[config.mk]
export PLATFORM = asap7
export DESIGN_NAME = rom_dma_batch_sched
export DESIGN_NICKNAME = d
export VERILOG_FILES = /design/src/rtl/rom_dma_batch_sched.sv
export SDC_FILE = /design/constraint.sdc
export NUM_CORES = 1
export LEC_CHECK = 0
export ABC_AREA = 0
export BUFFER_PORTS_ARGS = -buffer_cell BUFx2_ASAP7_75t_R
export CELL_PAD_IN_SITES_DETAIL_PLACEMENT = 2
export CELL_PAD_IN_SITES_GLOBAL_PLACEMENT = 2
export CORE_MARGIN = 1.2
export CORE_UTILIZATION = 37
export CORNER = BC
export CTS_BUF_LIST = BUFx4_ASAP7_75t_R BUFx8_ASAP7_75t_R BUFx16f_ASAP7_75t_R
export DETAILED_ROUTE_END_ITERATION = 8
export PLACE_DENSITY = 0.9
export SLEW_MARGIN = 20
export SYNTH_ARGS = -nofsm -noshare
export SYNTH_HDL_FRONTEND = slang
export SYNTH_SLANG_ARGS = --single-unit
[constraint.sdc]
# times in ps, capacitances in fF
create_clock -name clk -period 470 [get_ports clk]
set_clock_uncertainty 20 [all_clocks]
set_input_delay 94 -clock clk [delete_from_list [all_inputs] [get_ports clk]]
set_output_delay 94 -clock clk [all_outputs]
set_load 10 [all_outputs]
[src/rtl/rom_dma_batch_sched.sv]
// Splits one ROM->SVM transfer command into DMA batches of at most MAX_BATCH_BYTES.
// Optional per-batch watchdog enabled by defining SCHED_TIMEOUT_EN.
module rom_dma_batch_sched #(
  parameter int MAX_BATCH_BYTES = 256,
  parameter int TIMEOUT_CYCLES  = 65535
) (
  input  logic        clk,
  input  logic        reset,
  input  logic        cmd_vld,
  output logic        cmd_rdy,
  input  logic [31:0] cmd_base_addr,
  input  logic [31:0] cmd_num_bytes,
  input  logic        abort,
  output logic        start_rd,
  output logic        cfg_ready,
  output logic [31:0] cfg_dma_base_addr,
  output logic [31:0] cfg_dma_num_bytes,
  input  logic        batch_dma_done,
  output logic        busy,
  output logic        cmd_done,
  output logic        aborted,
  output logic        err_timeout,
  output logic [15:0] batches_done
);

  typedef enum logic [2:0] {IDLE, ISSUE, WAIT, DONE, ERR} state_t;

  localparam logic [31:0] MAX_B   = 32'(MAX_BATCH_BYTES);
  localparam logic [15:0] TO_LAST = 16'(TIMEOUT_CYCLES - 1);

  state_t      state;
  logic [31:0] rem;
  logic [31:0] addr_nxt, rem_nxt;
  logic        to_hit;

  function automatic logic [31:0] clip(input logic [31:0] r);
    return (r > MAX_B) ? MAX_B : r;
  endfunction

  // cfg_dma_* doubles as the running address/chunk of the batch in flight
  assign addr_nxt = cfg_dma_base_addr + cfg_dma_num_bytes;
  assign rem_nxt  = rem - cfg_dma_num_bytes;

`ifdef SCHED_TIMEOUT_EN
  logic [15:0] wdog;

  always_ff @(posedge clk or posedge reset) begin
    if (reset)               wdog <= '0;
    else if (state == WAIT)  wdog <= wdog + 16'd1;
    else                     wdog <= '0;
  end

  assign to_hit = (wdog == TO_LAST);
`else
  logic unused_to;
  assign unused_to = ^TO_LAST;
  assign to_hit    = 1'b0;
`endif

  assign cmd_rdy   = (state == IDLE);
  assign busy      = (state != IDLE);
  assign start_rd  = (state == ISSUE);
  assign cfg_ready = (state == ISSUE) || (state == WAIT);
  assign cmd_done  = (state == DONE);

  always_ff @(posedge clk or posedge reset) begin
    if (reset) begin
      state             <= IDLE;
      rem               <= '0;
      cfg_dma_base_addr <= '0;
      cfg_dma_num_bytes <= '0;
      batches_done      <= '0;
      aborted           <= 1'b0;
      err_timeout       <= 1'b0;
    end else begin
      aborted <= 1'b0;
      case (state)
        IDLE: if (cmd_vld) begin
          rem          <= cmd_num_bytes;
          batches_done <= '0;
          err_timeout  <= 1'b0;
          if (cmd_num_bytes == 32'd0) begin
            state <= DONE;
          end else begin
            cfg_dma_base_addr <= cmd_base_addr;
            cfg_dma_num_bytes <= clip(cmd_num_bytes);
            state             <= ISSUE;
          end
        end
        ISSUE: begin
          if (abort) begin
            state   <= IDLE;
            aborted <= 1'b1;
          end else begin
            state <= WAIT;
          end
        end
        WAIT: begin
          if (abort) begin
            state   <= IDLE;
            aborted <= 1'b1;
          end else if (batch_dma_done) begin
            rem          <= rem_nxt;
            batches_done <= batches_done + 16'd1;
            if (rem_nxt != 32'd0) begin
              cfg_dma_base_addr <= addr_nxt;
              cfg_dma_num_bytes <= clip(rem_nxt);
              state             <= ISSUE;
            end else begin
              state <= DONE;
            end
          end else if (to_hit) begin
            state       <= ERR;
            err_timeout <= 1'b1;
          end
        end
        DONE: state <= IDLE;
        ERR: if (abort) begin
          state   <= IDLE;
          aborted <= 1'b1;
        end
        default: state <= IDLE;
      endcase
    end
  end

endmodule

==> flow_summary.ini, run 1 <==
[placed_design]
dpl.hpwl_mm = 2.41
globalplace.congestion = 0.579
port_buffers = 131

[detailed_routing]
drt_iter0_markers = 194
dr.pass1.iters = 3
wl_m2_mm = 1.17
wl_per_cell_um = 2.66
antenna_left = 0
wl_mm = 3.07
wl_m3_mm = 1.52
route.top_layer_used = M5
drcViolationCount = 0
dr_wl_m4_um = 271
dr_total_vias = 8899
avgViaCountPerCell = 7.70

[flow_run]
cap_violations = 0

[setup_path]
reg2reg_setup_slack_ps = 17
critPathLaunchType = flip-flop
rr_worst_depth = 13
arrival_ps = 468
critPathMaxStageDelay_ps = 57
cp_slowest_cell = DFFASRHQNx1
cp_max_fo = 22
end_kind = flip-flop
required_ps = 485
r2r-start = rem[0]$_DFFE_PP0P_
r2r-end = cfg_dma_base_addr[22]$_DFFE_PP0P_
crit_path_cell_trace = AND2x2 > FAx1 > MAJx2 > OA211x2 > OAI21x1 > AND5x2 > XNOR2x1 > AND4x1 > AND5x2 > AOI21x1 > BUFx6f > OA211x2 > AOI21x1
crit_type = flip-flop to flip-flop

[worst_hold_path]
worstHoldEndpoint = cfg_dma_base_addr[20]$_DFFE_PP0P_
min-delay-start = cfg_dma_base_addr[20]$_DFFE_PP0P_
hold_path_class = flip-flop to flip-flop
min_path_cells = 1

[floorplanning]
die_area_um2 = 376
core_um2 = 283
start_util = 0.378
num_io_pins = 156
die-width_um = 19.4
dieHeight_um = 19.4
fp-row-count = 62

[layout]
fin_util = 0.436
fillers = 1875
diodes = 0
layout-drive-gt1-share = 0.340
nNetsFinal = 1100
syn2layout_area_growth_pct = 15.4

[synth]
ys.flop_type = DFFASRHQNx1
synth.area.top_cells = DFFASRHQNx1 (33%), XNOR2x2 (6.2%), INVx1 (4.2%), AO21x1 (4.1%), OA21x2 (3.9%)
synth_cell_types = 43
ys_warn_count = 1
syn_area_um2 = 107
async_reset_ff_frac = 1.00
synth_top_area_cell = DFFASRHQNx1
ys_seq_area_frac = 0.326
syn_inst = 816
synth_top_area_share = 0.326
syn_avg_cell_area_um2 = 0.131
synth_seq_cells = 92

[sta]
report.final.slew_viol_count = 0
period_share = 0.965
finalSetupViolations = 0
worst_pin_slew_ps = 184
max_freq_mhz = 2210
tns_ps = 0
period_minus_slack_ps = 453
slew_headroom = 0.425
hold_viol_final = 0
rsz0062_at_grt = false

[clocking]
clk_pin_slew_worst_paths_ps = 22
cts_root_buffer = BUFx4
cts_max_path_buffers = 2
cts_resized = 0
cts_setup_buffers = 0
cts_hold_buf = 0
cts_sinks = 92
h-tree-depth = 3
cts_tree = done
clk_latency_ps = 50
cts_buffers = 9

[global_route]
grt_overflow_total = 0
grt_pass1_wl_mm = 4.68
grt_max_degree = 56
gr-usage-all-layers = 0.0963
grt_pass1_vias = 8460

[pwr]
power_w = 0.00164
power_density_nw_per_um2 = 13300
ir_worst_vdd_uv = 4170
p_leak_nw = 62.5

[run_status]
status = finished clean
## cells in the mapped netlist, types with 6 or more instances
cell and n:
OR5x1 7, OA21x2 41, XOR2x2 6, MAJx2 12, OAI21x1 33, OA211x2 21, XNOR2x2 41, BUFx3 6
OR4x1 17, AO22x1 22, DFFASRHQNx1 92, AND2x2 34, NAND3x1 6, OR2x2 14, AND3x1 35, AO32x1 13
BUFx6f 6, AOI22x1 14, AND4x1 19, AO21x1 50, NOR2x1 20, OR3x1 38, INVx1 102, NAND2x1 40
BUFx2 52, AND5x1 7, AO221x1 15, OAI22x1 9, AOI21x1 17
## layout by cell type, fill, tap and decap left out, types with 19 or more instances in the layout
cell	instances
AND2x2	34
AND3x1	35
AND4x1	19
AO21x1	50
AO22x1	22
BUFx2	131
DFFASRHQNx1	92
INVx1	101
NAND2x1	40
NOR2x1	20
OA211x2	21
OA21x2	41
OAI21x1	33
OR3x1	38
TIEHIx1	92
TIELOx1	24
XNOR2x2	41
## routing by layer
layer / vias to the layer above / GRT usage
M2: 5062 / 0.222
M5: 0 / 0.0284
M7: - / 0
M6: 0 / 0
M1: 3168 / -
M4: 110 / 0.0203
M3: 559 / 0.198
## where the power goes
| group | switching, W | internal [W] |
|---|---|---|
| clock | 0.000102 | 0.0000626 |
| sequential | 0.000114 | 0.000347 |
| combinational | 0.000584 | 0.000426 |
## flip-flops by register name, summed over array words and instances, names as in the netlist
register           count
cfg_dma_base_addr     32
rem                   32
batches_done          16
cfg_dma_num_bytes      9
state                  2
aborted                1
## worst max path at each step
stage,start,slack [ps],to
final,rem[0]$_DFFE_PP0P_,17,cfg_dma_base_addr[22]$_DFFE_PP0P_
after global routing,cfg_dma_num_bytes[0]$_DFFE_PP0P_,8,cfg_dma_base_addr[22]$_DFFE_PP0P_
after CTS,rem[0]$_DFFE_PP0P_,23,cfg_dma_base_addr[22]$_DFFE_PP0P_
after detailed placement,rem[0]$_DFFE_PP0P_,27,cfg_dma_base_addr[22]$_DFFE_PP0P_
after global placement,rem[0]$_DFFE_PP0P_,35,cfg_dma_base_addr[22]$_DFFE_PP0P_
after floorplan,cfg_dma_num_bytes[0]$_DFFE_PP0P_,20,cfg_dma_base_addr[4]$_DFFE_PP0P_
## worst max-delay path: cells and delay by family (launching register included)
kind                     cells  cell delay (ps)
XOR/XNOR                     1               18
AO/OA/AOI/OAI                5              135
adder cells (fa/ha/maj)      2               48
buffers and inverters        1               30
AND/OR/NAND/NOR              4              121
flip-flops                   1               57
## final cells by class
type	count	area, µm²	share of cell area
flip-flops and latches	92	34.9	0.283
tie cells	116	5.07	0.0411
well taps	124	3.62	0.0293
clock inverters	3	0.175	0.00142
multi-input cells	552	62.0	0.503
repair buffers	153	11.8	0.0954
clock buffers	11	1.20	0.00969
inverters	105	4.65	0.0377
## per-stage QoR
step	worst slack, ps	hold WS, ps	area (µm²)	instances
global route	7.78	23.1	123	1156
floorplan	20.2	19.3	112	930
global placement	34.8	21.3	122	1142
finish	16.6	22.7	123	1156
detailed placement	27.0	22.0	122	1142
CTS	23.2	22.4	123	1156
## cell families (layout without fill, tap and decap cells)
logic type,Yosys count,after routing,share of synthesized area
adder cells (fa/ha/maj),14,14,0.0186
XOR/XNOR,50,50,0.0754
buffers and inverters,170,272,0.0930
AO/OA/AOI/OAI,242,242,0.261
flip-flops,92,92,0.326
AND/OR/NAND/NOR,246,246,0.225
other,2,116,0.000818
Note: power is estimated with default switching activity, not from simulation.
==> inputs of run 2 (changes only) <==
--- a/config.mk
+++ b/config.mk
@@ -12,8 +12,9 @@
 export CORE_MARGIN = 1.2
 export CORE_UTILIZATION = 37
 export CORNER = BC
-export CTS_BUF_LIST = BUFx4_ASAP7_75t_R BUFx8_ASAP7_75t_R BUFx16f_ASAP7_75t_R
+export CTS_BUF_LIST = BUFx4_ASAP7_75t_R
 export DETAILED_ROUTE_END_ITERATION = 8
+export HOLD_SLACK_MARGIN = 15.0
 export PLACE_DENSITY = 0.9
 export SLEW_MARGIN = 20
 export SYNTH_ARGS = -nofsm -noshare
==> run 2 against run 1 <==
  * Setup slack got worse by 1.1 ps
  * Register-to-register slack barely moved
  * Combinational power barely moved
  * Sequential share of layout area barely moved
  * Highest routed layer unchanged
  * Die area did not move
  * Via count rose by 0.55%
  * Critical endpoint unchanged
  * Fmax fell by 0.25%
  * Total power fell by 0.49%
  * Core utilization barely moved
  * Flip-flop and latch count did not move
  * Sequential power barely moved
==> flow_summary.ini, run 2 (synthesis gave the netlist of run 1 again) <==
[pwr]
internal_power_w = 0.000827
p_seq_frac = 0.284
power_w = 0.00163
p_leak_nw = 62.3
power_density_nw_per_um2 = 13200
ir_worst_vdd_uv = 4170
p_comb_frac = 0.620
clkPwrFrac = 0.096
p_sw_w = 0.000802
p_sw_frac = 0.492

[layout]
layout_common_cells = BUFx2 (131), INVx1 (101), DFFASRHQNx1 (92), TIEHIx1 (92), AO21x1 (50)
fin_util = 0.435
syn2layout_area_growth_pct = 15.3
layout-drive-gt1-share = 0.340
nNetsFinal = 1100
diodes = 0
fillers = 1872
final_common_cell = BUFx2
top_regs = cfg_dma_base_addr x32, rem x32, batches_done x16
multiInputGateArea_um2 = 62.0
regArea_um2 = 34.9

[floorplanning]
fp-row-count = 62
core_um2 = 283
num_io_pins = 156
die-width_um = 19.4
dieHeight_um = 19.4
start_util = 0.378
die_area_um2 = 376

[detailed_routing]
antenna_left = 0
dr_total_vias = 8948
wl_per_cell_um = 2.66
drt_iter0_markers = 201
wl_mm = 3.08
dr.pass1.iters = 4
drcViolationCount = 0
avgViaCountPerCell = 7.74

[sta]
hold_viol_final = 0
slew_headroom = 0.429
period_share = 0.967
period_minus_slack_ps = 454
finalSetupViolations = 0
tns_ps = 0
max_freq_mhz = 2200
report.final.slew_viol_count = 0
worst_pin_slew_ps = 183
rsz0062_at_grt = false

[clocking]
h-tree-depth = 3
cts_root_buffer = BUFx4
cts_max_path_buffers = 2
clk_latency_ps = 50
cts_sinks = 92
cts_resized = 0
cts_buffers = 9
clk_pin_slew_worst_paths_ps = 22
cts_hold_buf = 0
cts_tree = done
cts_setup_buffers = 0

[setup_path]
cp_max_fo = 22
critPathMaxStageDelay_ps = 57
critPathLaunchType = flip-flop
cp_slowest_cell = DFFASRHQNx1
crit_path_cell_trace = AND2x2 > FAx1 > MAJx2 > OA211x2 > OAI21x1 > AND5x2 > XNOR2x1 > AND4x1 > AND5x2 > AOI21x1 > BUFx6f > OA211x2 > AOI21x1
end_kind = flip-flop
required_ps = 485
crit_type = flip-flop to flip-flop
arrival_ps = 469

[global_route]
grt_overflow_total = 0
grt_pass1_vias = 8450
grt_max_degree = 56
grt_pass1_wl_mm = 4.68
gr-usage-all-layers = 0.0963

[worst_hold_path]
hold_path_class = flip-flop to flip-flop

[placed_design]
dpl.hpwl_mm = 2.41
port_buffers = 131
globalplace.congestion = 0.579

[flow_run]
cap_violations = 0

[run_status]
status = finished clean
==> run 2: cell types whose count changed in the layout (fill, tap and decap cells not counted), sizes merged <==
cell / before / now
BUF: 164 / 163
INV: 108 / 109
==> run 2: power by group through the flow <==
stage                     Clock, W  Combinational (W)  Sequential (W)
after CTS                 0.000157            0.00101        0.000461
final                     0.000156            0.00101        0.000462
after detailed placement         0            0.00101        0.000468
after global placement           0            0.00100        0.000465
after global routing      0.000165            0.00105        0.000468
after floorplan                  0           0.000886        0.000441
==> run 2: final cells by class <==
class / count / share of cell area
multi-input combinational: 552 / 0.503
inverter: 105 / 0.0377
tap: 124 / 0.0293
sequential: 92 / 0.283
timing repair buffer: 153 / 0.0955
clock buffer: 10 / 0.00828
clock inverter: 4 / 0.00189
tie: 116 / 0.0412
==> run 2: worst paths after layout <==
kind | start | to | slack [ps] | cells after the start
min in group asynchronous | reset | cfg_dma_base_addr[16]$_DFFE_PP0P_ | 41 | 2
worst min register to register | cfg_dma_base_addr[20]$_DFFE_PP0P_ | cfg_dma_base_addr[20]$_DFFE_PP0P_ | 23 | 1
worst max register to register | rem[0]$_DFFE_PP0P_ | cfg_dma_base_addr[22]$_DFFE_PP0P_ | 16 | 13
max in group asynchronous | reset | rem[10]$_DFFE_PP0P_ | 298 | 3
worst min-delay path | cfg_dma_base_addr[20]$_DFFE_PP0P_ | cfg_dma_base_addr[20]$_DFFE_PP0P_ | 23 | 1
worst max-delay path | rem[0]$_DFFE_PP0P_ | cfg_dma_base_addr[22]$_DFFE_PP0P_ | 16 | 13
==> run 2: per-stage QoR <==
step / area, µm² / instances / setup WS, ps / hold slack [ps]
final: 123 / 1156 / 15.5 / 22.7
after global routing: 123 / 1156 / 7.77 / 23.1
after CTS: 123 / 1156 / 22.9 / 22.4
after detailed placement: 122 / 1142 / 27.0 / 22.0
after global placement: 122 / 1142 / 34.8 / 21.3
after floorplan: 112 / 930 / 20.2 / 19.3
==> run 2: worst max-delay path, delay by kind of cell, from the launching register on <==
kind                     cells  cell delay [ps]
flip-flops                   1               57
XOR/XNOR                     1               18
AND/OR/NAND/NOR              4              121
buffers and inverters        1               29
AO/OA/AOI/OAI                5              135
adder cells (fa/ha/maj)      2               48
==> run 2: routing by layer <==
| layer | vias to the layer above | wire [µm] | global-route usage |
|---|---|---|---|
| M1 | 3168 | - | - |
| M2 | 5096 | 1170 | 0.223 |
| M3 | 565 | 1510 | 0.198 |
| M4 | 119 | 271 | 0.0186 |
| M5 | 0 | 122 | 0.0284 |
| M6 | 0 | 0 | 0 |
| M7 | - | 0 | 0 |
==> inputs of run 3 (changes only) <==
--- a/config.mk
+++ b/config.mk
@@ -9,13 +9,13 @@
 export BUFFER_PORTS_ARGS = -buffer_cell BUFx2_ASAP7_75t_R
 export CELL_PAD_IN_SITES_DETAIL_PLACEMENT = 2
 export CELL_PAD_IN_SITES_GLOBAL_PLACEMENT = 2
-export CORE_MARGIN = 1.2
 export CORE_UTILIZATION = 37
 export CORNER = BC
 export CTS_BUF_LIST = BUFx4_ASAP7_75t_R
 export DETAILED_ROUTE_END_ITERATION = 8
 export HOLD_SLACK_MARGIN = 15.0
 export PLACE_DENSITY = 0.9
+export REMOVE_ABC_BUFFERS = 1
 export SLEW_MARGIN = 20
 export SYNTH_ARGS = -nofsm -noshare
 export SYNTH_HDL_FRONTEND = slang
==> run 3 against run 2 <==
  * Critical path type unchanged
  * Sequential power about the same
  * Combinational power about the same
  * Largest cell class unchanged
  * Fmax up 3.4%
  * Hold slack worse by 1.1 ps
  * Critical endpoint is now cfg_dma_num_bytes[7]$_DFFE_PP0P_
==> flow_summary.ini, run 3 (synthesis gave the netlist of run 1 again) <==
[clocking]
cts_root_buffer = BUFx4
cts_buffers = 9
cts_tree = done
cts_resized = 0
clk_latency_ps = 53
cts_max_path_buffers = 2
cts_hold_buf = 0
clk_pin_slew_worst_paths_ps = 22
h-tree-depth = 3
cts_sinks = 92
cts_setup_buffers = 0

[global_route]
grt_max_degree = 55
gr-usage-all-layers = 0.101
grt_pass1_wl_mm = 4.66
grt_overflow_total = 0
grt_pass1_vias = 8466

[layout]
top_regs = cfg_dma_base_addr x32, rem x32, batches_done x16
syn2layout_area_growth_pct = 15.0
finalNonFillerCells = 1153
layout_common_cells = BUFx2 (131), INVx1 (101), DFFASRHQNx1 (92), TIEHIx1 (92), AO21x1 (50)
final_common_cell = BUFx2
regArea_um2 = 34.9
diodes = 0
multiInputGateArea_um2 = 62.0
nNetsFinal = 1096
fillers = 1826
layout-drive-gt1-share = 0.338

[floorplanning]
dieHeight_um = 19.0
num_io_pins = 156
die_area_um2 = 361
fp-row-count = 62
core_um2 = 284
start_util = 0.377
die-width_um = 19.0

[detailed_routing]
drcViolationCount = 0
antenna_left = 0
drt_iter0_markers = 273
avgViaCountPerCell = 7.63
wl_mm = 3.04
dr_total_vias = 8802
wl_per_cell_um = 2.63
dr.pass1.iters = 4

[sta]
report.final.slew_viol_count = 0
period_share = 0.935
period_minus_slack_ps = 439
finalSetupViolations = 0
worst_hold_slack_ps = 21.7
max_freq_mhz = 2280
hold_viol_final = 0
rsz0062_at_grt = false
slew_headroom = 0.470
worst_pin_slew_ps = 170
fin_ws_ps = 30.7
tns_ps = 0

[pwr]
clkPwrFrac = 0.100
ir_worst_vdd_uv = 3610
p_leak_nw = 62.1
p_sw_w = 0.000805
internal_power_w = 0.000821
p_seq_frac = 0.284
p_comb_frac = 0.616
power_w = 0.00163
p_sw_frac = 0.495
power_density_nw_per_um2 = 13200

[placed_design]
port_buffers = 131
globalplace.congestion = 0.569
pre_cts_slack_ps = 37.3
dp.cells = 1138
dpl.hpwl_mm = 2.38

[flow_run]
cap_violations = 0

[setup_path]
rr_worst_depth = 13
r2r-start = rem[0]$_DFFE_PP0P_
crit_end = cfg_dma_num_bytes[7]$_DFFE_PP0P_
arrival_ps = 457
required_ps = 488
crit_type = flip-flop to flip-flop
crit_start = rem[0]$_DFFE_PP0P_
r2r-end = cfg_dma_num_bytes[7]$_DFFE_PP0P_
end_kind = flip-flop
cp_max_fo = 15
reg2reg_setup_slack_ps = 31
critPathLaunchType = flip-flop

[worst_hold_path]
hold_path_class = flip-flop to flip-flop

[run_status]
status = finished clean
## run 3: cell count changes in the layout (fill, tap and decap cells not counted), sizes merged
cell	previous run	this run
BUF	163	158
INV	109	111
## run 3: worst min path at each step
| stage | endpoint | slack (ps) | cells after the start | from |
|---|---|---|---|---|
| floorplan | cfg_dma_base_addr[30]$_DFFE_PP0P_ | 19 | 1 | cfg_dma_base_addr[30]$_DFFE_PP0P_ |
| global placement | cfg_dma_base_addr[30]$_DFFE_PP0P_ | 21 | 1 | cfg_dma_base_addr[30]$_DFFE_PP0P_ |
| detailed placement | cfg_dma_base_addr[30]$_DFFE_PP0P_ | 22 | 1 | cfg_dma_base_addr[30]$_DFFE_PP0P_ |
| CTS | cfg_dma_base_addr[30]$_DFFE_PP0P_ | 22 | 1 | cfg_dma_base_addr[30]$_DFFE_PP0P_ |
| global route | cfg_dma_base_addr[30]$_DFFE_PP0P_ | 23 | 1 | cfg_dma_base_addr[30]$_DFFE_PP0P_ |
| finish | cfg_dma_base_addr[30]$_DFFE_PP0P_ | 22 | 1 | cfg_dma_base_addr[30]$_DFFE_PP0P_ |
## run 3: area by class of cell
type,instances,area share
Timing Repair Buffer,149,0.0929
Tie cell,116,0.0413
Multi-Input combinational cell,552,0.504
Clock inverter,6,0.00332
Tap cell,124,0.0294
Clock buffer,9,0.00747
Inverter,105,0.0378
Sequential cell,92,0.284
## run 3: worst max-delay path, stage by stage (launching register included)
cell and delay [ps]:
DFFASRHQNx1 57, AND2x2 24, FAx1 22, MAJx2 27, OA211x2 31, OAI21x1 27, AND4x1 31, OA22x2 18
AND5x1 33, AND4x1 33, AO21x2 36, BUFx6f 24, AO221x1 18, OA21x2 16
## run 3: power by group through the flow
| stage | sequential [W] | clock, W | combinational (W) |
|---|---|---|---|
| after floorplan | 0.000461 | 0 | 0.000830 |
| after global placement | 0.000467 | 0 | 0.000991 |
| after detailed placement | 0.000469 | 0 | 0.00100 |
| after CTS | 0.000461 | 0.000162 | 0.00100 |
| after global routing | 0.000469 | 0.000171 | 0.00104 |
| final | 0.000462 | 0.000162 | 0.00100 |
## run 3: routing by layer
| metal | vias up | global-route usage | routed length (µm) |
|---|---|---|---|
| M1 | 3163 | - | - |
| M6 | 0 | 0 | 0 |
| M5 | 0 | 0.0232 | 92 |
| M2 | 4966 | 0.229 | 1160 |
| M7 | - | 0 | 0 |
| M3 | 562 | 0.217 | 1540 |
| M4 | 111 | 0.0235 | 253 |
## run 3: per-stage QoR
stage / util / instance area (µm²)
5_1_grt: 0.433 / 123
2_1_floorplan: - / 107
6_report: 0.433 / 123
3_3_place_gp: 0.428 / 122
3_5_place_dp: 0.428 / 122
4_1_cts: 0.433 / 123
